--- src/rtl/pwm_pkg.sv ---
// Shared definitions for the PWM duty-cycle path: the pulse-width word
// size used by both pwm_duty_ctrl and PWM, the sequencer state encoding,
// and the clamp applied to incoming targets.
package pwm_pkg;

  // Width of the PWM.PW pulse-width word.
  localparam int unsigned PWM_W = 12;

  // Sequencer states. OFF holds the output at zero and refuses targets,
  // IDLE sits on the target, and RAMP slews toward it once per frame.
  typedef enum logic [1:0] {
    ST_OFF  = 2'd0,
    ST_IDLE = 2'd1,
    ST_RAMP = 2'd2
  } pwm_state_e;

  // Limit a requested pulse width to [lo, hi].
  function automatic int unsigned clamp_pw(input int unsigned value,
                                           input int unsigned lo,
                                           input int unsigned hi);
    int unsigned result;
    result = value;
    if (result < lo) result = lo;
    if (result > hi) result = hi;
    return result;
  endfunction

endpackage

--- src/rtl/pwm_frame_timer.sv ---
// Free-running frame counter. It counts 0 .. FRAME_CYCLES-1 and wraps,
// raising frame_tick for the single cycle in which the count is at its
// last value. Blocks that need frame alignment act on the edge that
// ends a tick cycle.
module pwm_frame_timer #(
  parameter int unsigned FRAME_CYCLES = 4096
) (
  input  logic clk,
  input  logic rst,
  output logic frame_tick
);

  // A one-cycle frame still needs a one-bit counter.
  localparam int unsigned CW = (FRAME_CYCLES > 1) ? $clog2(FRAME_CYCLES) : 1;
  localparam logic [CW-1:0] LAST = CW'(FRAME_CYCLES - 1);

  logic [CW-1:0] count_q;
  logic [CW-1:0] count_d;

  // Next count: wrap to zero after the last cycle of the frame.
  // NOTE: combinational blocks assign a default first so that every path
  // drives the output and no latch is inferred.
  always_comb begin
    count_d = count_q + 1'b1;
    if (count_q == LAST) count_d = '0;
  end

  // Counter register; restarts from zero on reset.
  // NOTE: flops use non-blocking assignments so every register samples
  // the pre-edge value of every other register.
  always_ff @(posedge clk or posedge rst) begin
    if (rst) count_q <= '0;
    else     count_q <= count_d;
  end

  assign frame_tick = (count_q == LAST);

endmodule

--- src/rtl/pwm_duty_ctrl.sv ---
// Duty-cycle sequencer feeding PWM.PW. Targets arrive over a valid/ready
// handshake and are clamped to [PW_MIN, PW_MAX]. Once per frame the
// output slews toward the target by at most `step` (0 = jump straight
// there). Dropping enable forces the output and the target to zero on
// the next edge, independent of the frame timing.
module pwm_duty_ctrl
  import pwm_pkg::*;
#(
  parameter int unsigned W            = PWM_W,
  parameter int unsigned FRAME_CYCLES = 4096,
  parameter int unsigned PW_MIN       = 0,
  parameter int unsigned PW_MAX       = 4095
) (
  input  logic         clk,
  input  logic         rst,
  input  logic         enable,
  input  logic         tgt_valid,
  output logic         tgt_ready,
  input  logic [W-1:0] tgt_pw,
  input  logic [W-1:0] step,
  output logic [W-1:0] PW,
  output logic         frame_tick,
  output logic         busy,
  output logic         at_target
);

  pwm_state_e   state_q, state_d;
  logic [W-1:0] pw_q, pw_d;
  logic [W-1:0] target_q, target_d;

  logic [W-1:0] tgt_clamped;
  logic [W-1:0] ramp_next;
  logic         handshake;

  // Frame alignment comes from the shared timer; it runs regardless of
  // enable so the frame phase is never disturbed by gating.
  pwm_frame_timer #(
    .FRAME_CYCLES(FRAME_CYCLES)
  ) u_frame_timer (
    .clk       (clk),
    .rst       (rst),
    .frame_tick(frame_tick)
  );

  assign tgt_clamped = W'(clamp_pw(32'(tgt_pw), PW_MIN, PW_MAX));
  assign handshake   = tgt_valid && tgt_ready;

  // One frame's worth of slew toward the registered target. The extra
  // top bit keeps PW+step from wrapping before it is compared with the
  // target.
  always_comb begin
    logic [W:0] pw_ext;
    logic [W:0] tgt_ext;
    logic [W:0] step_ext;
    logic [W:0] sum;
    logic [W:0] diff;

    pw_ext    = {1'b0, pw_q};
    tgt_ext   = {1'b0, target_q};
    step_ext  = {1'b0, step};
    sum       = pw_ext + step_ext;
    diff      = pw_ext - tgt_ext;
    ramp_next = target_q;

    if (step == '0 || pw_q == target_q) begin
      ramp_next = target_q;
    end else if (target_q > pw_q) begin
      // Rising: stop at the target rather than overshoot it.
      ramp_next = (sum >= tgt_ext) ? target_q : sum[W-1:0];
    end else begin
      // Falling: only subtract when a full step still lands above target.
      ramp_next = (diff <= step_ext) ? target_q : (pw_q - step);
    end
  end

  // Next-state, target and output-word logic. Disable overrides
  // everything, including a handshake offered in the same cycle.
  always_comb begin
    state_d  = state_q;
    pw_d     = pw_q;
    target_d = target_q;

    if (!enable) begin
      state_d  = ST_OFF;
      pw_d     = '0;
      target_d = '0;
    end else begin
      unique case (state_q)
        ST_OFF: begin
          state_d = ST_IDLE;
        end
        ST_IDLE: begin
          if (target_q != pw_q) state_d = ST_RAMP;
        end
        ST_RAMP: begin
          if (target_q == pw_q) state_d = ST_IDLE;
        end
        default: begin
          state_d = ST_OFF;
        end
      endcase

      if (state_q == ST_IDLE || state_q == ST_RAMP) begin
        // The tick slews against the target held before this edge; a
        // target accepted on the same edge takes effect from the next tick.
        if (frame_tick) pw_d = ramp_next;
        if (handshake)  target_d = tgt_clamped;
      end
    end
  end

  // State, output word and target registers.
  always_ff @(posedge clk or posedge rst) begin
    if (rst) begin
      state_q  <= ST_OFF;
      pw_q     <= '0;
      target_q <= '0;
    end else begin
      state_q  <= state_d;
      pw_q     <= pw_d;
      target_q <= target_d;
    end
  end

  assign PW        = pw_q;
  assign tgt_ready = (state_q != ST_OFF);
  assign busy      = (state_q == ST_RAMP);
  assign at_target = (pw_q == target_q);

endmodule

--- config.mk ---
export PLATFORM = ihp-sg13g2
export DESIGN_NAME = pwm_duty_ctrl
export DESIGN_NICKNAME = d
export VERILOG_FILES = /design/src/rtl/pwm_pkg.sv /design/src/rtl/pwm_frame_timer.sv /design/src/rtl/pwm_duty_ctrl.sv
export SDC_FILE = /design/constraint.sdc
export NUM_CORES = 1
export LEC_CHECK = 0
export BUFFER_PORTS_ARGS = -buffer_cell sg13g2_buf_1
export CORE_ASPECT_RATIO = 1.1
export CORE_MARGIN = 24
export CORE_UTILIZATION = 45
export DETAILED_ROUTE_END_ITERATION = 7
export GPL_ROUTABILITY_DRIVEN = 0
export PLACE_DENSITY = 0.63
export SLEW_MARGIN = 20
export SYNTH_ARGS = -nofsm -noshare
export SYNTH_HDL_FRONTEND = slang
export SYNTH_SLANG_ARGS = --single-unit
--- constraint.sdc ---
create_clock -name clk -period 2.3 [get_ports clk]
set_clock_uncertainty 0.15 [all_clocks]
set_input_delay 0 -clock clk [delete_from_list [all_inputs] [get_ports clk]]
set_output_delay 0 -clock clk [all_outputs]
set_load 0.05 [all_outputs]
==> reports/qor.csv, run 1 <==
metric,value,unit
grt_usage,0.0892,
min_from,tgt_valid,
crit_cells,20,
start_util,0.467,
drt_iter0_markers,426,
final_nets,938,
relSlewSlack,0.897,
core_area,17400,um^2
wl_per_cell,24.0,um
final.fill_count,1020,
hpwl,18000,um
power.leakage,491,nW
regArea,1880,um^2
synth_top_area_share,0.230,
reg2regPathDepth,20,
timing.final.ws_setup,-517,ps
startpoint,PW[1]$_DFFE_PP0P_,
cts_root_buffer,buf_4,
grt-ovfl-total,0,
path_max_fanout,8,
cp_cell_sequence,a22oi_1 -> buf_8 -> or3_1 -> buf_8 -> buf_1 -> nand2_2 -> o21ai_1 -> o21ai_1 -> nand2b_1 -> nand4_1 -> a221oi_1 -> o21ai_1 -> a221oi_1 -> buf_2 -> and2_2 -> nor3_2 -> buf_1 -> buf_1 -> nor2_1 -> o21ai_1,
synthXorXnorAreaFrac,0.0895,
multiInputGateArea,5490,um^2
cts_max_path_buffers,2,
yosysWarnings,1,
drt-total-wl,22000,um
area_growth,25.9,%
synth_compound_area_frac,0.207,
grt_pass1_wl,34800,um
crit_arrival,2770,ps
cp_slowest_cell,a221oi_1,
ir_worst_vdd,6550,uV
status,"complete, but fails checks",
drive_gt1_frac,0.0951,
setup_violations,12,
synth_fp_nets,688,
synth.most_common_cell,nand2_1,
drc,0,
cts_buffers,9,
synth_seq_cells,38,
cp_common_cell,o21ai_1,
fin_crit_sh,1.22,
grt_max_degree,9,
rsz0062_at_grt,yes,
n_antenna_cell,0,
num_vias,5588,
clk_pin_slew,50,ps
worst-path-buf-inv,6,
worstSetupStartpointType,register,
fin_cells,915,
viasPerCell,6.11,
clk_latency,230,ps
yosysUniqueCellTypes,35,
synth_top_flop_cell,dfrbpq_1,
worstMarginPinSlew,258,ps
cp_data_required_time,2250,ps
whs,40.3,ps
cts_tree,built,
grt_pass1_vias,5446,
yosysTopAreaCell,dfrbpq_1,
synth_area,8110,um^2
synth_simple_gate_area_share,0.343,
io_buffers,43,
crit_path_max_incr_delay,250,ps
maxCapViolCount,0,
hold_path_class,input pin to register,
synth_comb_area_leader,simple AND/OR/NAND/NOR gates,
ys_seq_area_frac,0.230,
dieArea,33200,um^2
synthCells,660,
max_freq,0.355,GHz
final_antenna_net_count,0,
violations,setup timing,
drtPass1Iterations,5,
synth_area_leaders,"dfrbpq_1, o21ai_1, nand2_1, xnor2_1, a221oi_1",
r2r-start,PW[1]$_DFFE_PP0P_,
die_w,176,um
antenna_found_initial,0,
dp.cells,854,
die_h,189,um
taps,0,
fanout_violations,0,
synth_mux_area_frac,0.0246,
finalCriticalPeriod,2820,ps
power.density,362,nW/um^2
worstSetupPathType,register to register,
cts_sinks,38,
synth_common_cells,"nand2_1, nor2_1, o21ai_1",
pin_count,44,
slew_violations,0,
crit_family,compound AO/OA/AOI/OAI gates,
r2r_setup_slack,-520,ps
htree_levels,3,
cp-end-kind,register,
crit_path_end,PW[10]$_DFFE_PP0P_,
postSynthAreaPerCell,12.3,um^2
final-hold-violation-count,0,
fin_util,0.588,
worst_r2r_endpoint,PW[10]$_DFFE_PP0P_,
row_count,36,
[per-stage QoR]
| stage | TNS (ps) | setup slack, ps | power [W] | cell area [um^2] |
|---|---|---|---|---|
| 5_1_grt | -8140 | -716 | 0.00396 | 10200 |
| 2_1_floorplan | -2060 | -251 | 0.00252 | 8140 |
| 3_3_place_gp | -4740 | -448 | 0.00304 | 9360 |
| 6_report | -5850 | -517 | 0.00370 | 10200 |
| 3_5_place_dp | -5730 | -533 | 0.00310 | 9360 |
| 4_1_cts | -4990 | -456 | 0.00358 | 10100 |
[report_power, final]
part	internal [W]	switching, W
clock network	0.000170	0.000164
registers	0.000969	0.0000502
logic	0.00106	0.00129
total	0.00219	0.00150
[layer usage]
metal	global-route usage	routed length, um	vias up
Metal5	0	8	-
Metal2	0.233	11600	2516
Metal4	0.00415	1320	4
Metal1	-	-	2832
Metal3	0.132	9090	236
[layout by cell type (no fill, tap or decap), types with 27 or more instances in the layout]
cell / n
buf_1: 247
inv_1: 34
a21oi_1: 41
xnor2_1: 33
a221oi_1: 30
nor2_1: 54
nand3_1: 36
nand2b_1: 28
o21ai_1: 56
buf_2: 27
dfrbpq_1: 30
nand2_1: 68
[flip-flops by register name, summed over array words and instances, names as in the netlist]
signal	flops
PW	12
target_q	12
u_frame_timer.count_q	12
state_q	2
[cell type report]
class                      count  area share
multi-input combinational    533       0.538
sequential                    38       0.184
inverter                      33      0.0181
clock inverter                 2     0.00107
clock buffer                  14      0.0164
timing repair buffer         295       0.242
[cell families after synthesis]
family,Yosys count
buffers and inverters,89
DFF,38
AOI/OAI and AO/OA,157
xor gates and xnor gates,50
and+or+nand+nor,315
muxes,11
[tightest hold or removal path, stage by stage]
cell     delay (ps)
buf_1           110
buf_1           160
nand3_1          70
a21oi_1          50
[how the worst min path moves through the flow]
stage                         endpoint  cells past startpoint
5_1_grt        target_q[3]$_DFFE_PP0P_                      4
2_1_floorplan  target_q[5]$_DFFE_PP0P_                      2
3_3_place_gp   target_q[4]$_DFFE_PP0P_                      3
3_5_place_dp   target_q[3]$_DFFE_PP0P_                      3
6_report       target_q[3]$_DFFE_PP0P_                      4
4_1_cts        target_q[5]$_DFFE_PP0P_                      4
[repair_timing]
item / in CTS / in global routing
hold buffers: 18 / 0
hold endpoints to repair: 19 / 0
pin swaps: 38 / 25
setup buffers: 17 / 10
endpoints found under the setup margin: 12 / 12
gates cloned: 0 / 0
gates resized for setup: 18 / 16
(Power assumes the default switching activity.)
==> run 2, diff against run 1 <==
--- a/config.mk
+++ b/config.mk
@@ -15,4 +15,5 @@
 export SLEW_MARGIN = 20
 export SYNTH_ARGS = -nofsm -noshare
 export SYNTH_HDL_FRONTEND = slang
+export SYNTH_HIERARCHICAL = 1
 export SYNTH_SLANG_ARGS = --single-unit
==> run 2 against run 1 <==
  * The flow still finishes with violations (setup timing)
  * Core utilization fell by 1.7 points
  * Final cell count up 8.0%
  * Clock-buffer cell count is the same
  * Final area is 6.8% higher
  * Register-to-register slack improved by 50 ps
  * Combinational power fell by 14%
  * Non-clock buffer count is 14 higher
  * First-iteration DRC count rose by 15%
  * Largest cell class unchanged
  * Sequential power hardly changed
  * Synthesized cell count increased by 9.5%
  * Critical endpoint is now PW[11]$_DFFE_PP0P_
==> reports/qor.csv, run 2 <==
metric,value,unit,change
power.leakage,561,nW,was 491 nW
post_dp_cell_area,10200,um^2,was 9360 um^2
yosysUniqueCellTypes,39,,was 35
finalCriticalPeriod,2770,ps,was 2820 ps
regArea,1870,um^2,was 1880 um^2
multiInputGateArea,6080,um^2,was 5490 um^2
clk_pin_slew,30,ps,was 50 ps
drc,0,,unchanged
synth.most_common_cell,nand2_1,,unchanged
busiest_layer,Metal2,,unchanged
io_buffers,43,,unchanged
synth_compound_area_frac,0.212,,was 0.207
violations,setup timing,,unchanged
wl_per_cell,23.9,um,was 24.0 um
synthCells,723,,was 660
crit_family,simple AND/OR/NAND/NOR gates,,was compound AO/OA/AOI/OAI gates
relSlewSlack,0.899,,was 0.897
ir_worst_vdd,9000,uV,was 6550 uV
reg2regPathDepth,19,,was 20
crit_cells,19,,was 20
synth_mux_area_frac,0.0394,,was 0.0246
worstMarginPinSlew,254,ps,was 258 ps
drtPass1Iterations,5,,unchanged
metal3_usage,0.134,,was 0.132
cts_max_path_buffers,2,,unchanged
final_common_cell,buf_1,,unchanged
grt_use_metal4,0.00787,,was 0.00415
postSynthAreaPerCell,12.2,um^2,was 12.3 um^2
synth_comb_area_leader,simple AND/OR/NAND/NOR gates,,unchanged
synth_simple_gate_area_share,0.361,,was 0.343
row_count,38,,was 36
start_util,0.460,,was 0.467
startpoint,target_q[0]$_DFFE_PP0P_,,was PW[1]$_DFFE_PP0P_
yosysWarnings,4,,was 1
antenna_found_initial,0,,unchanged
clk_latency,170,ps,was 230 ps
grt-ovfl-total,0,,unchanged
path_max_fanout,7,,was 8
cts_root_buffer,buf_8,,was buf_4
final_area,10900,um^2,was 10200 um^2
crit_path_max_incr_delay,250,ps,about the same
fin_crit_sh,1.20,,was 1.22
synthXorXnorAreaFrac,0.0743,,was 0.0895
max_freq,0.361,GHz,was 0.355 GHz
whs,41.6,ps,was 40.3 ps
yosysTopAreaCell,dfrbpq_1,,unchanged
power.density,324,nW/um^2,was 362 nW/um^2
grt_pass1_vias,5973,,was 5446
core_area,19100,um^2,was 17400 um^2
rsz0062_at_grt,yes,,unchanged
synth_area_leaders,"dfrbpq_1, nand2_1, o21ai_1, xnor2_1, a221oi_1",,"was dfrbpq_1, o21ai_1, nand2_1, xnor2_1, a221oi_1"
synth_seq_cells,38,,unchanged
drt-total-wl,23600,um,was 22000 um
final-hold-violation-count,0,,unchanged
grtUsagemetal2,0.221,,was 0.233
slew_violations,0,,unchanged
grt_max_degree,9,,unchanged
worst-path-buf-inv,5,,was 6
cp-end-kind,register,,unchanged
layout_common_cells,"buf_1, nand2_1, nor2_1",,"was buf_1, nand2_1, o21ai_1"
cp_cell_sequence,nor2b_2 -> a221oi_1 -> buf_2 -> buf_2 -> o21ai_1 -> and3_1 -> mux2_1 -> nor3_2 -> a221oi_1 -> or4_2 -> a21o_1 -> buf_2 -> a22oi_1 -> a221oi_1 -> buf_4 -> buf_2 -> o21ai_1 -> nand3_1 -> nand3_1,,was a22oi_1 -> buf_8 -> or3_1 -> buf_8 -> buf_1 -> nand2_2 -> o21ai_1 -> o21ai_1 -> nand2b_1 -> nand4_1 -> a221oi_1 -> o21ai_1 -> a221oi_1 -> buf_2 -> and2_2 -> nor3_2 -> buf_1 -> buf_1 -> nor2_1 -> o21ai_1
drive_gt1_frac,0.0709,,was 0.0951
synth_top_area_share,0.212,,was 0.230
cts_buffers,9,,unchanged
crit_arrival,2670,ps,was 2770 ps
cp_common_cell,buf_2,,was o21ai_1
tns,-5290,ps,was -5850 ps
worst_r2r_endpoint,PW[11]$_DFFE_PP0P_,,was PW[10]$_DFFE_PP0P_
num_vias,6238,,was 5588
htree_levels,3,,unchanged
die_h,195,um,was 189 um
area_growth,24.0,%,was 25.9%
setup_violations,12,,unchanged
die_w,181,um,was 176 um
crit_path_end,PW[11]$_DFFE_PP0P_,,was PW[10]$_DFFE_PP0P_
fanout_violations,0,,unchanged
worstSetupStartpointType,register,,unchanged
status,"complete, but fails checks",,unchanged
hpwl,19500,um,was 18000 um
viasPerCell,6.31,,was 6.11
cts_sinks,38,,unchanged
synth_top_flop_cell,dfrbpq_1,,unchanged
synth_fp_nets,751,,was 688
taps,0,,unchanged
hold_path_class,input pin to register,,unchanged
final.fill_count,1130,,was 1020
r2r-start,target_q[0]$_DFFE_PP0P_,,was PW[1]$_DFFE_PP0P_
final_nets,1011,,was 938
grt_pass1_wl,37400,um,was 34800 um
r2r_setup_slack,-470,ps,was -520 ps
cp_slowest_cell,or4_2,,was a221oi_1
cp_data_required_time,2200,ps,was 2250 ps
synth_common_cells,"nand2_1, nor2_1, o21ai_1",,unchanged
worstSetupPathType,register to register,,unchanged
pin_count,44,,unchanged
cts_tree,built,,unchanged
ys_seq_area_frac,0.212,,was 0.230
drt_iter0_markers,492,,was 426
dieArea,35300,um^2,was 33200 um^2
maxCapViolCount,0,,unchanged
grt_usage,0.0882,,was 0.0892
n_antenna_cell,0,,unchanged
synth_area,8790,um^2,was 8110 um^2
final_antenna_net_count,0,,unchanged
post-place-ws,-503,ps,was -533 ps
p_total,0.00353,W,was 0.00370 W
timing.final.ws_setup,-471,ps,was -517 ps
==> run 2: changes by cell type in the layout (fill, tap and decap cells not counted), sizes merged, moves of 10 or more <==
cell,before,now
buf,291,310
nand4,13,26
a21o,12,26
nand2,69,81
a22oi,11,21
and2,13,33
nand2b,29,17
nor2b,26,14
==> run 2: cell families after synthesis <==
group                     Yosys count
muxes                              19
DFF                                38
AOI/OAI and AO/OA                 172
and+or+nand+nor                   351
buffers and inverters              98
xor gates and xnor gates           45
==> run 2: per-stage QoR <==
stage,std cells,utilization
floorplan,723,-
global placement,939,0.536
detailed placement,939,0.536
CTS,983,0.568
global route,988,0.571
finish,988,0.571
==> run 2: worst min path at each step <==
| stage | startpoint | to | slack, ps | cells past startpoint |
|---|---|---|---|---|
| floorplan | enable | PW[0]$_DFFE_PP0P_ | 40 | 3 |
| global placement | tgt_pw[4] | target_q[4]$_DFFE_PP0P_ | 110 | 3 |
| detailed placement | tgt_pw[4] | target_q[4]$_DFFE_PP0P_ | 110 | 3 |
| CTS | enable | PW[4]$_DFFE_PP0P_ | 30 | 4 |
| global route | enable | PW[2]$_DFFE_PP0P_ | 70 | 4 |
| finish | enable | PW[4]$_DFFE_PP0P_ | 40 | 4 |
==> run 2: cell type report <==
type | count | share of cell area
flip-flops and latches | 38 | 0.172
clock buffers | 14 | 0.0228
repair buffers | 309 | 0.228
clock inverters | 2 | 0.000999
multi-input cells | 587 | 0.558
inverters | 38 | 0.0191
==> run 2: power breakdown <==
part	internal [W]	switching (W)
sequential	0.000970	0.0000411
clock	0.000314	0.000180
combinational	0.000925	0.00109
total	0.00221	0.00132
==> run 2: worst min-delay path, delay by kind of cell <==
family | cells | cell delay (ps)
AO/OA/AOI/OAI | 2 | 100
buffers and inverters | 2 | 230
==> run 2: layer usage <==
metal,wire (um),part of all wire,vias up
Metal1,-,-,3109
Metal2,11600,0.49,2812
Metal3,10100,0.43,317
Metal4,1840,0.078,0
Metal5,0,0,-
==> run 2: what timing repair did <==
action                                  in CTS  in global routing
hold buffers                                13                  0
endpoints found under the setup margin      12                 12
setup buffers                               15                  5
pin swaps                                   23                 20
gates resized for setup                     10                  4
hold endpoints to repair                    16                  0
